`src/rtl/byte_rebuffer.sv`:
```
// Packs an LSB-first byte stream into NUM_BYTES-wide words with valid/ready on
// both sides; a finished word is held until the consumer takes it.
module byte_rebuffer #(
    parameter int NUM_BYTES = 16,
    parameter int CW        = $clog2(NUM_BYTES) + 1
) (
    input  logic                   clk,
    input  logic                   rst,
    input  logic [7:0]             in_data,
    input  logic                   in_valid,
    output logic                   in_ready,
    input  logic                   clear,
    output logic [8*NUM_BYTES-1:0] out_data,
    output logic                   out_valid,
    input  logic                   out_ready,
    output logic [CW-1:0]          count,
    output logic                   overflow
);

    logic [CW-1:0]          r_count;
    logic                   r_out_valid;
    logic                   r_overflow;
    logic [8*NUM_BYTES-1:0] r_data;

    logic          w_accept;
    logic          w_handoff;
    logic [CW-1:0] w_base;
    logic [CW-1:0] w_count_nxt;

    assign in_ready  = !r_out_valid || out_ready;
    assign w_accept  = in_valid && in_ready;
    assign w_handoff = r_out_valid && out_ready;

    // A handoff frees the whole word, so a byte arriving that cycle restarts at slot 0.
    assign w_base      = w_handoff ? '0 : r_count;
    assign w_count_nxt = w_base + CW'(w_accept);

    always_ff @(posedge clk or negedge rst) begin
        if (!rst) begin
            r_count     <= '0;
            r_out_valid <= 1'b0;
            r_overflow  <= 1'b0;
        end else if (clear) begin
            r_count     <= '0;
            r_out_valid <= 1'b0;
            r_overflow  <= 1'b0;
        end else begin
            r_count     <= w_count_nxt;
            r_out_valid <= (w_count_nxt == CW'(NUM_BYTES));
            if (in_valid && !in_ready)
                r_overflow <= 1'b1;
        end
    end

    always_ff @(posedge clk or negedge rst) begin
        if (!rst) begin
            r_data <= '0;
        end else if (w_accept && !clear) begin
            for (int i = 0; i < NUM_BYTES; i++) begin
                if (w_base == CW'(i))
                    r_data[8*i +: 8] <= in_data;
            end
        end
    end

    assign out_data  = r_data;
    assign out_valid = r_out_valid;
    assign count     = r_count;
    assign overflow  = r_overflow;

endmodule

```
`config.mk`:
```
export PLATFORM = ihp-sg13g2
export DESIGN_NAME = byte_rebuffer
export DESIGN_NICKNAME = d
export VERILOG_FILES = /design/src/rtl/byte_rebuffer.sv
export SDC_FILE = /design/constraint.sdc
export NUM_CORES = 1
export LEC_CHECK = 0
export ABC_AREA = 1
export BUFFER_PORTS_ARGS = -buffer_cell sg13g2_buf_2
export CORE_ASPECT_RATIO = 0.6
export CORE_UTILIZATION = 40
export CTS_CLUSTER_DIAMETER = 150
export DETAILED_ROUTE_END_ITERATION = 16
export PLACE_DENSITY = 0.67
export REMOVE_ABC_BUFFERS = 1
export SYNTH_ARGS = -nofsm -noshare
export SYNTH_HDL_FRONTEND = slang
export SYNTH_SLANG_ARGS = --single-unit
```
`constraint.sdc`:
```
create_clock -name clk -period 1.2 [get_ports clk]
set_clock_uncertainty 0.1 [all_clocks]
set_input_delay 0.18 -clock clk [delete_from_list [all_inputs] [get_ports clk]]
set_output_delay 0.18 -clock clk [all_outputs]
set_load 0.03 [all_outputs]
```
`ihp-sg13g2_excerpts/config.mk`:
```
# Excerpt of ihp-sg13g2/config.mk
# A value set with ?= is a default, which the design's own settings replace.
export DONT_USE_CELLS += \
sg13g2_lgcp_1 \
sg13g2_sighold \
sg13g2_slgcp_1 \
sg13g2_dfrbp_2
export IO_PLACER_V ?= Metal2
export IO_PLACER_H ?= Metal3
export MIN_ROUTING_LAYER    ?= Metal2
export MAX_ROUTING_LAYER    ?= Metal5
```
`ihp-sg13g2_excerpts/tech.lef`:
```
# Excerpt of ihp-sg13g2/lef/sg13g2_tech.lef
LAYER Metal1
  TYPE ROUTING ;
  DIRECTION HORIZONTAL ;
  PITCH 0.42 ;
  WIDTH 0.16 ;
END Metal1
LAYER Metal2
  TYPE ROUTING ;
  DIRECTION VERTICAL ;
  PITCH 0.48 ;
  WIDTH 0.20 ;
END Metal2
LAYER Metal3
  TYPE ROUTING ;
  DIRECTION HORIZONTAL ;
  PITCH 0.42 ;
  WIDTH 0.20 ;
END Metal3
LAYER Metal4
  TYPE ROUTING ;
  DIRECTION VERTICAL ;
  PITCH 0.48 ;
  WIDTH 0.20 ;
END Metal4
LAYER Metal5
  TYPE ROUTING ;
  DIRECTION HORIZONTAL ;
  PITCH 0.42 ;
  WIDTH 0.20 ;
END Metal5
# Excerpt of ihp-sg13g2/lef/sg13g2_stdcell.lef
SITE CoreSite
  CLASS CORE ;
  SIZE 0.48 BY 3.78 ;
END CoreSite
```
`ihp-sg13g2_excerpts/setRC.tcl`:
```
# Excerpt of ihp-sg13g2/setRC.tcl
# kohm/um and pF/um, for estimates until the routed wires are extracted.
set_layer_rc -layer Metal2 -resistance 2.53519E-03 -capacitance 1.69121E-04
set_layer_rc -layer Metal3 -resistance 1.54329E-03 -capacitance 1.82832E-04
set_layer_rc -layer Metal4 -resistance 6.31424E-04 -capacitance 1.66454E-04
set_layer_rc -layer Metal5 -resistance 6.84051E-04 -capacitance 8.57431E-05
set_wire_rc -signal -resistance 2.07259E-03 -capacitance 1.73072E-04
set_wire_rc -clock -resistance 2.48603E-03 -capacitance 1.44812E-04
```
`ihp-sg13g2_excerpts/cells.lib`:
```
/* Excerpt of the cell library that the flow read, with its values unchanged. It holds, for a
   selection of cell families, the type with the most instances after synthesis (run 1). Some cells
   of the worst setup path after synthesis (run 1) are included. Delay tables are given for some
   arcs of that path. Where several tables fit an arc's edges, the slowest sets its delay; tables
   that set no delay on this path are left out. Other cells, attributes and tables are omitted. */
/* ihp-sg13g2/lib/sg13g2_stdcell_typ_1p20V_25C.lib */
library (sg13g2_stdcell_typ_1p20V_25C) {
  delay_model : table_lookup;
  capacitive_load_unit (1,pf);
  leakage_power_unit : "1pW";
  time_unit : "1ns";
  voltage_unit : "1V";
  nom_temperature : 25;
  nom_voltage : 1.2;
  operating_conditions (sg13g2_stdcell_typ_1p20V_25C) {
    process : 1;
    temperature : 25;
    voltage : 1.2;
  }
  lu_table_template (TIMING_DELAY_7x7ds1) {
    variable_1 : input_net_transition;
    variable_2 : total_output_net_capacitance;
  }
  cell (sg13g2_buf_8) {
    area : 23.5872;
    pin (X) {
      direction : "output";
      function : "A";
      max_capacitance : 2.4;
      timing () {
        related_pin : "A";
        timing_sense : positive_unate;
        timing_type : combinational;
        cell_rise (TIMING_DELAY_7x7ds1) {
          index_1 ("0.0186, 0.0966, 0.174, 0.3294, 0.6408, 1.263, 2.5074");
          index_2 ("0.001, 0.1872, 0.312, 0.5184, 0.864, 1.44, 2.4");
          values ( \
            "0.0558704, 0.128711, 0.172578, 0.244419, 0.365035, 0.565099, 0.898737", \
            "0.0936785, 0.167695, 0.211413, 0.283443, 0.403843, 0.604508, 0.938082", \
            "0.118276, 0.194256, 0.23788, 0.309986, 0.430223, 0.630608, 0.964049", \
            "0.153844, 0.234287, 0.277558, 0.348997, 0.468887, 0.668695, 1.00243", \
            "0.202884, 0.292883, 0.335451, 0.406911, 0.526009, 0.725633, 1.05896", \
            "0.269509, 0.377137, 0.419155, 0.489546, 0.608051, 0.806617, 1.13888", \
            "0.359444, 0.487487, 0.536873, 0.606497, 0.725066, 0.923544, 1.25452" \
          );
        }
      }
    }
    pin (A) {
      direction : "input";
      capacitance : 0.00856578;
      rise_capacitance : 0.00870885;
      fall_capacitance : 0.00842272;
    }
  }
  cell (sg13g2_dfrbpq_1) {
    area : 48.9888;
    cell_leakage_power : 510.516;
    pin (Q) {
      direction : "output";
      function : "IQ";
      max_capacitance : 0.3;
    }
    pin (CLK) {
      direction : "input";
      capacitance : 0.00276968;
      rise_capacitance : 0.00296935;
      fall_capacitance : 0.00253673;
    }
    pin (D) {
      direction : "input";
      capacitance : 0.00141962;
      rise_capacitance : 0.00140953;
      fall_capacitance : 0.00142972;
    }
    pin (RESET_B) {
      direction : "input";
      capacitance : 0.00508666;
      rise_capacitance : 0.00509659;
      fall_capacitance : 0.00507838;
    }
    ff (IQ,IQN) {
      clear : "RESET_B'";
      clocked_on : "CLK";
      next_state : "D";
    }
  }
  cell (sg13g2_nand2_1) {
    area : 7.2576;
    cell_leakage_power : 81.2456;
    pin (Y) {
      direction : "output";
      function : "!(A*B)";
      max_capacitance : 0.3;
    }
    pin (A) {
      direction : "input";
      capacitance : 0.00288593;
      rise_capacitance : 0.00292764;
      fall_capacitance : 0.00284422;
    }
    pin (B) {
      direction : "input";
      capacitance : 0.00297812;
      rise_capacitance : 0.00309603;
      fall_capacitance : 0.0028602;
    }
  }
  cell (sg13g2_nand3_1) {
    area : 9.072;
    pin (Y) {
      direction : "output";
      function : "!(A*B*C)";
      max_capacitance : 0.3;
      timing () {
        related_pin : "A";
        timing_sense : negative_unate;
        timing_type : combinational;
        cell_fall (TIMING_DELAY_7x7ds1) {
          index_1 ("0.0186, 0.0966, 0.174, 0.3294, 0.6408, 1.263, 2.5074");
          index_2 ("0.001, 0.0234, 0.039, 0.0648, 0.108, 0.18, 0.3");
          values ( \
            "0.0439296, 0.180243, 0.273306, 0.426913, 0.684112, 1.11264, 1.82685", \
            "0.0694206, 0.217081, 0.310674, 0.464647, 0.722055, 1.15111, 1.86538", \
            "0.0856332, 0.252329, 0.347774, 0.502035, 0.759518, 1.18809, 1.90242", \
            "0.108146, 0.311207, 0.416124, 0.575859, 0.834069, 1.2623, 1.97746", \
            "0.140848, 0.401689, 0.527262, 0.708536, 0.98259, 1.41476, 2.12781", \
            "0.187646, 0.531913, 0.692326, 0.915855, 1.23504, 1.70455, 2.43509", \
            "0.254861, 0.712685, 0.926169, 1.21319, 1.61689, 2.17871, 2.99382" \
          );
        }
      }
    }
    pin (A) {
      direction : "input";
      capacitance : 0.00287977;
      rise_capacitance : 0.00291574;
      fall_capacitance : 0.0028438;
    }
    pin (B) {
      direction : "input";
      capacitance : 0.00300949;
      rise_capacitance : 0.00311491;
      fall_capacitance : 0.00290407;
    }
    pin (C) {
      direction : "input";
      capacitance : 0.00297917;
      rise_capacitance : 0.00310025;
      fall_capacitance : 0.00285809;
    }
  }
  cell (sg13g2_o21ai_1) {
    area : 9.072;
    cell_leakage_power : 126.64;
    pin (Y) {
      direction : "output";
      function : "!((A1+A2)*B1)";
      max_capacitance : 0.3;
      timing () {
        related_pin : "B1";
        timing_sense : negative_unate;
        timing_type : combinational;
        when : "(!A1 * A2)";
        cell_fall (TIMING_DELAY_7x7ds1) {
          index_1 ("0.0186, 0.0966, 0.174, 0.3294, 0.6408, 1.263, 2.5074");
          index_2 ("0.001, 0.0234, 0.039, 0.0648, 0.108, 0.18, 0.3");
          values ( \
            "0.0305325, 0.125421, 0.189685, 0.295857, 0.473533, 0.769475, 1.2627", \
            "0.0513187, 0.164905, 0.230136, 0.336448, 0.514298, 0.81075, 1.30396", \
            "0.0623565, 0.198658, 0.268314, 0.376429, 0.554242, 0.850408, 1.34397", \
            "0.0764785, 0.250706, 0.332275, 0.450627, 0.633447, 0.929889, 1.42266", \
            "0.0946925, 0.325776, 0.429484, 0.57201, 0.778373, 1.08925, 1.58432", \
            "0.116567, 0.429012, 0.565673, 0.750947, 1.00547, 1.36629, 1.89842", \
            "0.139551, 0.558188, 0.747135, 0.995308, 1.33004, 1.78661, 2.42144" \
          );
        }
      }
    }
    pin (A1) {
      direction : "input";
      capacitance : 0.00337155;
      rise_capacitance : 0.00346418;
      fall_capacitance : 0.00327892;
    }
    pin (A2) {
      direction : "input";
      capacitance : 0.0033406;
      rise_capacitance : 0.00352754;
      fall_capacitance : 0.00315366;
    }
    pin (B1) {
      direction : "input";
      capacitance : 0.00320963;
      rise_capacitance : 0.00329962;
      fall_capacitance : 0.00311964;
    }
  }
}
```
==> After elaboration in Yosys (flattened, before gate mapping) <==
Index checks and enable logic that the tools add are counted.
{ "op_classes": {"add_sub_neg": 1, "n_eq_ne": 16, "n_mux": 5, "n_reduce_logical": 26} }
{ "op_table": {"columns": ["cell", "n"], "rows": [
  ["5-bit by 4-bit == test with 1-bit output, second input constant", 8],
  ["2-bit AND reduction", 16],
  ["5-bit by 3-bit == test with 1-bit output, second input constant", 4],
  ["5-bit by 2-bit == test with 1-bit output, second input constant", 2],
  ["5-bit 2-to-1 mux", 2],
  ["5-bit by 1-bit adder with 5-bit output", 1],
  ["5-bit by 1-bit == test with 1-bit output, second input constant", 1],
  ["5-bit == test, second input constant", 1],
  ["5-bit logical NOT", 1],
  ["1-bit logical AND", 4],
  ["1-bit logical NOT", 3],
  ["1-bit 2-to-1 mux", 3],
  ["2-bit nonzero test", 1],
  ["1-bit logical OR", 1]
]} }
{ "word_totals": {"regBits": 135, "input_bits": 13, "out_inout_bits": 136, "word_cells": 67} }

==> Logic depth before layout (Yosys ltp) <==
Gate-level depths: netlist (run 1).
{ "depth": {"word_depth": 6, "depth_mapped": 10, "mapped_depth_nobuf": 8} }

==> Worst setup path before layout (run 1) <==
OpenSTA, ideal clock, no wires.
{ "synth_timing": {"path_kind": "register to register", "startpoint": "register r_out_valid (netlist: out_valid)", "endpoint": "register r_data[5] (netlist: out_data[5])", "setup_time_ns": 0.126, "t_arrival_ns": 1.208, "required_time_ns": 0.974, "setup_slack_ns": -0.234, "path_stages_with_launch": 10, "n_path_buf": 3, "synth_period_minus_slack_ns": 1.434, "path_cell_list": "dfrbpq_1 -> nand2_1 -> nand2_2 -> nor3_2 -> buf_8 -> nand3_1 -> buf_4 -> buf_16 -> nand2_1 -> o21ai_1"} }
{ "synth_between": {"elab_chain_cells": 5, "elab_cells_between_ends": 8, "cone_classes": "mux (1); reduce/logical (7)"} }
{ "synth_rtl": {"columns": ["item", "line_no", "rtl"], "rows": [
  ["start: declaration", "21", "logic r_out_valid;"],
  ["start signal: assignment", "49", "r_out_valid <= (w_count_nxt == CW'(NUM_BYTES));"],
  ["1-bit logical NOT", "30", "assign in_ready = !r_out_valid || out_ready;"],
  ["1-bit logical OR", "30", null],
  ["named net in_ready", "11", "output logic in_ready,"],
  ["1-bit logical AND", "31", "assign w_accept = in_valid && in_ready;"],
  ["1-bit logical AND", "58", "end else if (w_accept && !clear) begin"],
  ["2-bit AND reduction (no source line)", null, null],
  ["end signal: indexed assignment", "61", "r_data[8*i +: 8] <= in_data;"],
  ["end: declaration", "23", "logic [8*NUM_BYTES-1:0] r_data;"]
]} }
The timed path passes the listed nets, and every way through them passes these cells.
A chain may end at the register's enable or synchronous reset.

==> Worst setup path after layout (run 1) <==
{ "layout_timing": {"startpoint": "register r_out_valid (netlist: out_valid)", "endpoint": "register r_data[51] (netlist: out_data[51])"} }
{ "layout_between": {"elab_chain_cells": 5, "elab_cells_between_ends": 8, "cone_classes": "eq/ne (1); mux (1); reduce/logical (6)"} }
{ "layout_rtl": {"columns": ["item"], "rows": [
  ["branches (longest 4 deep; another with 5-bit 2-to-1 mux)"],
  ["2-bit AND reduction (no source line) (*)"]
]} }
Mark *: on every way between the ends.

==> The excerpt's cells in the synthesized netlist (run 1) <==
{ "synth_cell_usage": {"columns": ["lib_cell", "n", "total_area_um2"], "rows": [
  ["nand2_1", 143, 1037.8],
  ["dfrbpq_1", 135, 6613.5],
  ["o21ai_1", 130, 1179.4],
  ["nand3_1", 20, 181.4],
  ["buf_8", 9, 212.3],
  ["types not in the excerpt (16)", 71, 716.7],
  ["all cells", 508, 9941.1]
]} }

==> Slew, load and delay along the worst setup path after synthesis (run 1) <==
OpenSTA, ideal clock, no wires.
{ "synth_path_start": {"path_kind": "register to register", "launch_clock_arrival_ns": 0.0000} }
{ "synth_arcs": {"columns": ["lib_cell", "arc", "edge_in_out", "in_slew_ns", "fanout", "load_cap_pF", "cell_delay_ns", "out_arrival_ns"], "rows": [
  ["dfrbpq_1", "CLK -> Q", "rise -> fall", 0.0000, 6, 0.0472, 0.2530, 0.2530],
  ["nand2_1", "B -> Y", "fall -> rise", 0.1496, 2, 0.0357, 0.1949, 0.4478],
  ["nand2_2", "A -> Y", "rise -> fall", 0.1715, 3, 0.0139, 0.1008, 0.5486],
  ["nor3_2", "B -> Y", "fall -> rise", 0.0774, 7, 0.0262, 0.1977, 0.7464],
  ["buf_8", "A -> X", "rise -> rise", 0.1993, 10, 0.0292, 0.1357, 0.8820],
  ["nand3_1", "A -> Y", "rise -> fall", 0.0362, 1, 0.0036, 0.0655, 0.9475],
  ["buf_4", "A -> X", "fall -> fall", 0.0722, 7, 0.0338, 0.1112, 1.0586],
  ["buf_16", "A -> X", "fall -> fall", 0.0417, 10, 0.0309, 0.0794, 1.1381],
  ["nand2_1", "A -> Y", "fall -> rise", 0.0226, 1, 0.0033, 0.0305, 1.1686],
  ["o21ai_1", "B1 -> Y", "rise -> fall", 0.0444, 1, 0.0014, 0.0393, 1.2079]
]} }
{ "synth_capture": {"t_arrival_ns": 1.2079, "required_time_ns": 0.9736, "setup_slack_ns": -0.2343} }

==> impl_metrics.py, run 1 <==
metrics = {
    "sta": {
        "setup_viol": 83,
        "setup_slack_ps": -74.4,
        "fin_crit_ps": 1270,
        "drv_fanout": 1,
        "timing.slew.headroom": 0.887,
        "hold_viol_final": 0,
        "rsz0062_at_grt": "yes",
        "fin_crit_sh": 1.06,
        "tightest_slew_ps": 282,
        "drv_slew": 0,
        "clock.fmax_mhz": 785,
        "setup-tns-final_ps": -2050,
    },
    "drt": {
        "routed_wl_mm": 25.3,
        "dr.pass1.iters": 4,
        "wire_per_inst_um": 30.7,
        "detail-route-antenna-nets": 0,
        "vias_per_cell": 5.70,
        "drcViolationCount": 0,
        "num_vias": 4704,
        "drtIter0Drc": 168,
    },
    "synthesis": {
        "synth_comb_area_leader": "simple AND/OR/NAND/NOR gates",
        "synth_xor_area_frac": 0.00146,
        "synth-compound-area-share": 0.124,
        "synth_mux_area_frac": 0,
        "ys.flop_type": "dfrbpq_1",
        "avgSynthCellArea_um2": 19.6,
        "synth-simple-area-share": 0.138,
        "yosysWarningCount": 1,
        "ys_ff_latch": 135,
        "synth_area_um2": 9940,
        "synth_seq_area_share": 0.665,
        "synthCells": 508,
        "yosysUniqueCellTypes": 21,
    },
    "placement": {
        "dpl-instance-area_um2": 12100,
        "dp_hpwl_mm": 19.0,
        "placed_cells": 749,
        "numPortBuffers": 148,
        "gp_congestion": 0.547,
    },
    "power_and_ir_drop": {
        "p_leak_uw": 0.724,
        "finalPower_uw": 13300,
        "peakVddDrop_mv": 16.9,
        "power_density_nw_per_um2": 937,
    },
    "clocking": {
        "cts_tree": "done",
        "clk_latency_ps": 360,
        "cts_sinks": 135,
        "clkTransAtPathRegs_ps": 20,
        "clockBufferDepth": 3,
        "cts_root_buf": "buf_8",
        "cts_buffers": 49,
        "h-tree-depth": 5,
    },
    "setup_path": {
        "cp_slowest_cell": "dfrbpq_2",
        "timing.critical_path.buf_inv": 4,
        "worstReg2RegStart": "out_valid$_DFF_PN0_",
        "worstPathCellList": "nand2_2 -> inv_4 -> nor2b_2 -> nor3_2 -> buf_2 -> nand3_1 -> buf_8 -> buf_8 -> o21ai_1",
        "crit_family": "buffers and inverters",
        "slowest_delay_ps": 200,
        "startpoint": "out_valid$_DFF_PN0_",
        "required_ps": 1330,
        "crit_type": "register to register",
        "worstPathMaxFanout": 8,
        "crit_path_end_kind": "register",
        "arrival_ps": 1400,
        "cp_common_cell": "buf_8",
        "start_kind": "register",
    },
    "cells_and_area": {
        "fin_nets": 833,
        "drive_gt1_frac": 0.368,
        "fin_cells": 825,
        "fillers": 1195,
        "area_growth_pct": 43.1,
        "num_antenna_cells": 0,
        "final_util": 0.598,
        "finish.instance_area_um2": 14200,
    },
    "grt": {
        "overflow": 0,
        "track_usage": 0.0889,
        "grt_max_degree": 17,
        "antenna_found_initial": 0,
        "grt_pass1_wl_mm": 37.1,
        "grt_pass1_vias": 4926,
    },
    "run_status": {
        "violations": "max-fanout violations, negative setup slack",
        "outcome": "finished with violations",
    },
    "job": {
        "drv_cap": 0,
    },
    "floorplan": {
        "die_x_um": 239,
        "initial_utilization": 0.418,
        "io_pins": 149,
        "die_h_um": 157,
        "die_area_um2": 37500,
        "taps": 0,
        "fp.coreArea_um2": 23800,
        "rows": 31,
    },
    "worst_hold_path": {
        "hp-class": "input pin to register",
        "hp-start": "clear",
    },
}
logic make-up after synthesis:
group,after synthesis
DFF,135
and+or+nand+nor,180
buffers and inverters,56
xor gates and xnor gates,1
AOI/OAI and AO/OA,136
final cells by class:
class	count	area (µm²)	area share
flip-flops and latches	135	6620	0.465
repair buffers	302	3270	0.230
multi-input cells	317	2710	0.190
clock buffers	49	1500	0.106
inverters	15	90.7	0.00638
clock inverters	7	38.1	0.00268
layer usage:
| metal | vias to the layer above | track usage | wire length, µm |
|---|---|---|---|
| Metal5 | - | 0 | 0 |
| Metal1 | 2421 | - | - |
| Metal4 | 0 | 0 | 333 |
| Metal3 | 62 | 0.157 | 12500 |
| Metal2 | 2221 | 0.204 | 12500 |
power by group:
| group | internal (µW) | switching (µW) |
|---|---|---|
| Sequential | 6530 | 139 |
| Combinational | 364 | 688 |
| Clock | 3960 | 1650 |
synthesized netlist by cell type (6+ instances only):
library cell	count	area, µm²
a21oi_1	6	54.4
nand2_1	143	1040
inv_1	13	70.8
buf_8	9	212
nor2_1	7	50.8
o21ai_1	130	1180
dfrbpq_1	135	6610
buf_2	12	109
buf_1	8	58.1
buf_4	10	145
nand3_1	20	181
worst register-to-register path: stages, from the launching register on:
cell	delay, ps
dfrbpq_2	200
nand2_2	110
inv_4	40
nor2b_2	40
nor3_2	90
buf_2	140
nand3_1	120
buf_8	130
buf_8	80
o21ai_1	100
stage by stage:
step	hold slack, ps	setup slack, ps
4_1_cts	6.10	-52.4
3_5_place_dp	179	-123
2_1_floorplan	133	-510
5_1_grt	29.8	-155
6_report	18.8	-74.4
3_3_place_gp	176	-117
registers in the layout, indices dropped and copies added (netlist names):
register / count
count: 5
out_data: 128
overflow: 1
out_valid: 1
cell usage in the layout (no fill, tap or decap), drive strengths merged:
cell type    netlist  layout
a21oi              6       6
nand3             20      20
dlygate4sd3        0       9
nor3               3       3
nand2b             2       2
o21ai            130     130
nor2               7       7
nor2b              3       3
dfrbpq           135     135
buf               41     342
xnor2              1       1
nand2            145     145
inv               15      22
final timing paths:
| kind | to | slack [ps] | cells past startpoint |
|---|---|---|---|
| min reg2reg | out_data[47]$_DFFE_PN0P_ | 180 | 2 |
| min in group asynchronous | out_data[18]$_DFFE_PN0P_ | 370 | 3 |
| max | out_data[51]$_DFFE_PN0P_ | -70 | 9 |
| max reg2reg | out_data[51]$_DFFE_PN0P_ | -70 | 9 |
| min | count[0]$_DFF_PN0_ | 20 | 3 |
| max in group asynchronous | out_data[119]$_DFFE_PN0P_ | 250 | 5 |
timing repair:
item,in CTS,in global routing
endpoints found under the setup margin,115,124
gates resized for setup,17,47
gates cloned,0,0
endpoints found under the hold margin,9,0
hold buffers,9,0
setup buffers,8,3
pin swaps,1,0
(Power assumes the default switching activity.)
==> inputs of run 2 (changes only) <==
Settings changed: MAX_ROUTING_LAYER set to Metal4.
==> run 2 against run 1 <==
- via count about the same
- critical path type unchanged
- largest cell class unchanged
- first-iteration DRC count up 11%
- total power about the same
- wire length down 0.36%
- count of clock-buffer cells in the layout unchanged
- design area unchanged
- the flow still finishes with violations (max-fanout violations, negative setup slack)
- sequential cell count unchanged
- sequential power about the same
==> impl_metrics.py, run 2 (same netlist as run 1, synthesis figures left out) <==
metrics = {
    "power_and_ir_drop": {
        "p_leak_uw": 0.724,
        "power_density_nw_per_um2": 937,
        "peakVddDrop_mv": 16.8,
        "finalPower_uw": 13300,
    },
    "grt": {
        "overflow": 0,
        "grt_pass1_wl_mm": 37.2,
        "grt_max_degree": 17,
        "track_usage": 0.124,
        "grt_pass1_vias": 4943,
        "antenna_found_initial": 0,
    },
    "setup_path": {
        "timing.critical_path.buf_inv": 4,
        "cp_slowest_cell": "dfrbpq_2",
        "cp_common_cell": "buf_8",
        "crit_path_end_kind": "register",
        "crit_type": "register to register",
        "crit_family": "buffers and inverters",
        "slowest_delay_ps": 190,
        "arrival_ps": 1410,
        "required_ps": 1320,
        "worstPathCellList": "nand2_2 -> inv_4 -> nor2b_2 -> nor3_2 -> buf_2 -> nand3_1 -> buf_8 -> buf_8 -> o21ai_1",
        "start_kind": "register",
        "worstPathMaxFanout": 8,
    },
    "sta": {
        "drv_fanout": 1,
        "fin_crit_sh": 1.07,
        "setup-tns-final_ps": -1990,
        "fin_crit_ps": 1280,
        "rsz0062_at_grt": "yes",
        "drv_slew": 0,
        "clock.fmax_mhz": 779,
        "hold_viol_final": 0,
        "timing.slew.headroom": 0.889,
        "setup_slack_ps": -83.5,
        "tightest_slew_ps": 278,
        "setup_viol": 78,
    },
    "cells_and_area": {
        "drive_gt1_frac": 0.368,
        "mostFrequentLayoutCells": "buf_2 (168), dfrbpq_1 (134), o21ai_1 (130)",
        "final_common_cell": "buf_2",
        "largest_reg_flops": 128,
        "fin_cells": 825,
        "final_util": 0.598,
        "area_growth_pct": 43.1,
        "fin_nets": 833,
        "num_antenna_cells": 0,
        "fillers": 1195,
    },
    "floorplan": {
        "die_area_um2": 37500,
        "die_x_um": 239,
        "io_pins": 149,
        "die_h_um": 157,
        "fp.coreArea_um2": 23800,
        "rows": 31,
        "initial_utilization": 0.418,
        "taps": 0,
    },
    "job": {
        "drv_cap": 0,
    },
    "drt": {
        "drtIter0Drc": 187,
        "drcViolationCount": 0,
        "wire_per_inst_um": 30.6,
        "vias_per_cell": 5.70,
        "routed_wl_mm": 25.2,
        "detail-route-antenna-nets": 0,
        "dr.pass1.iters": 4,
        "num_vias": 4702,
    },
    "clocking": {
        "clockBufferDepth": 3,
        "cts_root_buf": "buf_8",
        "clk_latency_ps": 360,
        "clkTransAtPathRegs_ps": 20,
        "cts_buffers": 49,
        "cts_sinks": 135,
        "h-tree-depth": 5,
        "cts_tree": "done",
    },
    "run_status": {
        "violations": "max-fanout violations, negative setup slack",
        "outcome": "finished with violations",
    },
    "placement": {
        "numPortBuffers": 148,
        "dp_hpwl_mm": 19.0,
        "gp_congestion": 0.682,
        "placed_cells": 749,
    },
    "worst_hold_path": {
        "hp-class": "input pin to register",
    },
}
-- run 2: worst paths after layout --
check	endpoint	from	slack, ps	depth (start not counted)
worst max-delay path	out_data[51]$_DFFE_PN0P_	out_valid$_DFF_PN0_	-80	9
worst min-delay path	count[0]$_DFF_PN0_	clear	20	3
worst max register to register	out_data[51]$_DFFE_PN0P_	out_valid$_DFF_PN0_	-80	9
worst min register to register	out_data[47]$_DFFE_PN0P_	out_data[47]$_DFFE_PN0P_	180	2
max in group asynchronous	out_data[119]$_DFFE_PN0P_	rst	240	5
min in group asynchronous	out_data[18]$_DFFE_PN0P_	rst	370	3
-- run 2: stage by stage --
step           setup WS [ps]  hold slack (ps)  cell area [µm²]
6_report               -83.5             21.8            14200
5_1_grt                 -148             29.7            14200
4_1_cts                -52.4             6.10            13900
3_5_place_dp            -123              179            12100
3_3_place_gp            -117              176            12100
2_1_floorplan           -510              133             9330
-- run 2: layout make-up --
class                           instances  area (µm²)  area share
Clock inverter                          7        38.1     0.00268
Multi-Input combinational cell        317        2710       0.190
Inverter                               15        90.7     0.00638
Timing Repair Buffer                  302        3270       0.230
Clock buffer                           49        1500       0.106
Sequential cell                       135        6620       0.465
-- run 2: repair_timing --
action,4_1_cts,5_1_grt
hold buffers,9,0
gates resized for setup,17,47
endpoints found under the setup margin,115,124
endpoints found under the hold margin,9,0
pin swaps,1,0
setup buffers,8,3
-- run 2: layer usage --
layer | vias to the layer above | global-route usage | wire length [µm]
Metal1 | 2420 | - | -
Metal4 | 0 | 0 | 332
Metal2 | 2217 | 0.204 | 12400
Metal5 | - | - | 0
Metal3 | 65 | 0.156 | 12500
-- run 2: tightest hold or removal path, delay by kind of cell --
| kind | cells | cell delay (ps) |
|---|---|---|
| buffers and inverters | 2 | 210 |
| AND/OR/NAND/NOR | 1 | 50 |
-- run 2: power breakdown --
| part | switching [µW] | internal, µW |
|---|---|---|
| Clock | 1650 | 3960 |
| Combinational | 686 | 364 |
| Sequential | 139 | 6530 |
| Total | 2470 | 10900 |
==> inputs of run 3 (changes only) <==
Settings changed: CORE_UTILIZATION 40 to 48, PLACE_DENSITY 0.67 to 0.78.
==> run 3 against run 2 <==
- the run still ends with max-fanout violations, negative setup slack unresolved
- global-route usage up 2.0 points
- worst setup slack worse by 34 ps
- register-to-register slack worse by 30 ps
- hold slack better by 10 ps
- fmax down 2.6%
- clock power about the same
- sequential power about the same
- die area down 14%
- combinational power about the same
- final cell count down 1.2%
- design area up 0.51%
==> impl_metrics.py, run 3 (same netlist as run 1, synthesis figures left out) <==
metrics = {
    "power_and_ir_drop": {
        "p_leak_uw": 0.513,
        "finalPower_uw": 13300,
        "power_density_nw_per_um2": 932,
        "peakVddDrop_mv": 22.5,
    },
    "cells_and_area": {
        "num_antenna_cells": 0,
        "mostFrequentLayoutCells": "buf_2 (165), dfrbpq_1 (134), o21ai_1 (130)",
        "finish.instance_area_um2": 14300,
        "fin_nets": 823,
        "final_common_cell": "buf_2",
        "largest_reg_flops": 128,
        "area_growth_pct": 43.9,
        "final_util": 0.704,
        "drive_gt1_frac": 0.399,
    },
    "grt": {
        "grt_pass1_vias": 5029,
        "track_usage": 0.144,
        "overflow": 0,
        "antenna_found_initial": 0,
        "grt_max_degree": 17,
        "grt_pass1_wl_mm": 38.0,
    },
    "clocking": {
        "cts_buffers": 49,
        "clockBufferDepth": 3,
        "clk_latency_ps": 360,
        "clkTransAtPathRegs_ps": 20,
        "cts_tree": "done",
        "h-tree-depth": 5,
        "cts_root_buf": "buf_8",
        "cts_sinks": 135,
    },
    "placement": {
        "numPortBuffers": 148,
        "gp_congestion": 0.683,
        "dp_hpwl_mm": 18.4,
        "dpl-instance-area_um2": 12100,
    },
    "setup_path": {
        "r2r_end": "out_data[67]$_DFFE_PN0P_",
        "crit_cells": 9,
        "startpoint": "out_valid$_DFF_PN0_",
        "cp_slowest_cell": "dfrbpq_2",
        "crit_family": "buffers and inverters",
        "worstPathMaxFanout": 8,
        "crit_type": "register to register",
        "crit_path_end_kind": "register",
        "required_ps": 1320,
        "worstReg2RegStart": "out_valid$_DFF_PN0_",
        "critPathCapture": "out_data[67]$_DFFE_PN0P_",
        "arrival_ps": 1440,
        "timing.critical_path.buf_inv": 4,
        "r2r_cells": 9,
        "slowest_delay_ps": 190,
        "rrSetupSlack_ps": -120,
        "worstPathCellList": "nand2_2 -> inv_4 -> nor2b_2 -> nor3_2 -> buf_2 -> nand3_1 -> buf_4 -> buf_8 -> o21ai_1",
        "start_kind": "register",
    },
    "floorplan": {
        "initial_utilization": 0.489,
        "die_area_um2": 32300,
        "die_x_um": 221,
        "io_pins": 149,
        "taps": 0,
        "die_h_um": 146,
        "rows": 29,
        "fp.coreArea_um2": 20300,
    },
    "drt": {
        "drtIter0Drc": 436,
        "drcViolationCount": 0,
        "wire_per_inst_um": 31.2,
        "drt-metal2-wl_mm": 12.5,
        "detail-route-antenna-nets": 0,
        "wl_metal3_mm": 12.1,
        "num_vias": 4865,
        "vias_per_cell": 5.97,
        "route.metal4.wl_um": 821,
        "routed_wl_mm": 25.4,
        "routed.top_layer": "Metal4",
        "dr.pass1.iters": 4,
    },
    "sta": {
        "fin_crit_sh": 1.10,
        "hold_viol_final": 0,
        "drv_fanout": 1,
        "setup_viol": 128,
        "drv_slew": 0,
        "setup-tns-final_ps": -9650,
        "rsz0062_at_grt": "yes",
        "timing.slew.headroom": 0.861,
        "tightest_slew_ps": 348,
        "whs_ps": 32.0,
        "setup_slack_ps": -117,
        "clock.fmax_mhz": 759,
        "fin_crit_ps": 1320,
    },
    "run_status": {
        "outcome": "finished with violations",
        "violations": "max-fanout violations, negative setup slack",
    },
    "worst_hold_path": {
        "hp-class": "input pin to register",
    },
    "job": {
        "drv_cap": 0,
    },
}
run 3: changes by cell type in the layout (fill, tap and decap cells not counted), sizes merged:
| cell | previous run | this run |
|---|---|---|
| buf | 342 | 335 |
| dlygate4sd3 | 9 | 6 |
run 3: per-stage QoR:
stage	setup WS [ps]	cells
finish	-117	815
global route	-196	815
CTS	-53.3	811
detailed placement	-162	742
global placement	-67.6	741
floorplan	-510	467
run 3: worst min path at each step:
stage	start	to	slack (ps)	cells after the start
CTS	rst	out_data[89]$_DFFE_PN0P_	0.2	1
floorplan	clear	count[3]$_DFF_PN0_	130	1
global placement	out_data[42]$_DFFE_PN0P_	out_data[42]$_DFFE_PN0P_	180	2
global route	clear	count[0]$_DFF_PN0_	20	3
detailed placement	out_data[33]$_DFFE_PN0P_	out_data[33]$_DFFE_PN0P_	180	2
finish	clear	count[0]$_DFF_PN0_	30	3
run 3: worst min-delay path, stage by stage:
cell,delay [ps]
buf_2,70
buf_1,150
nor2b_1,60
run 3: power by group:
group	switching (µW)	internal [µW]
Combinational	688	367
Sequential	158	6530
Clock	1630	3960
run 3: final cells by class:
class | count | area [µm²]
multi-input combinational | 317 | 2790
fill | 876 | 6010
inverter | 15 | 88.9
timing repair buffer | 292 | 3270
sequential | 135 | 6620
clock inverter | 7 | 38.1
clock buffer | 49 | 1500
run 3: repair_timing:
item / 4_1_cts / 5_1_grt
setup buffers: 8 / 5
pin swaps: 1 / 4
endpoints found under the hold margin: 8 / 1
setup endpoints to repair: 128 / 133
resized for setup: 66 / 17
hold buffers: 5 / 1
run 3: layer usage:
metal,track usage,up-vias
Metal5,-,-
Metal4,0.00123,0
Metal3,0.176,146
Metal2,0.245,2316
Metal1,-,2403
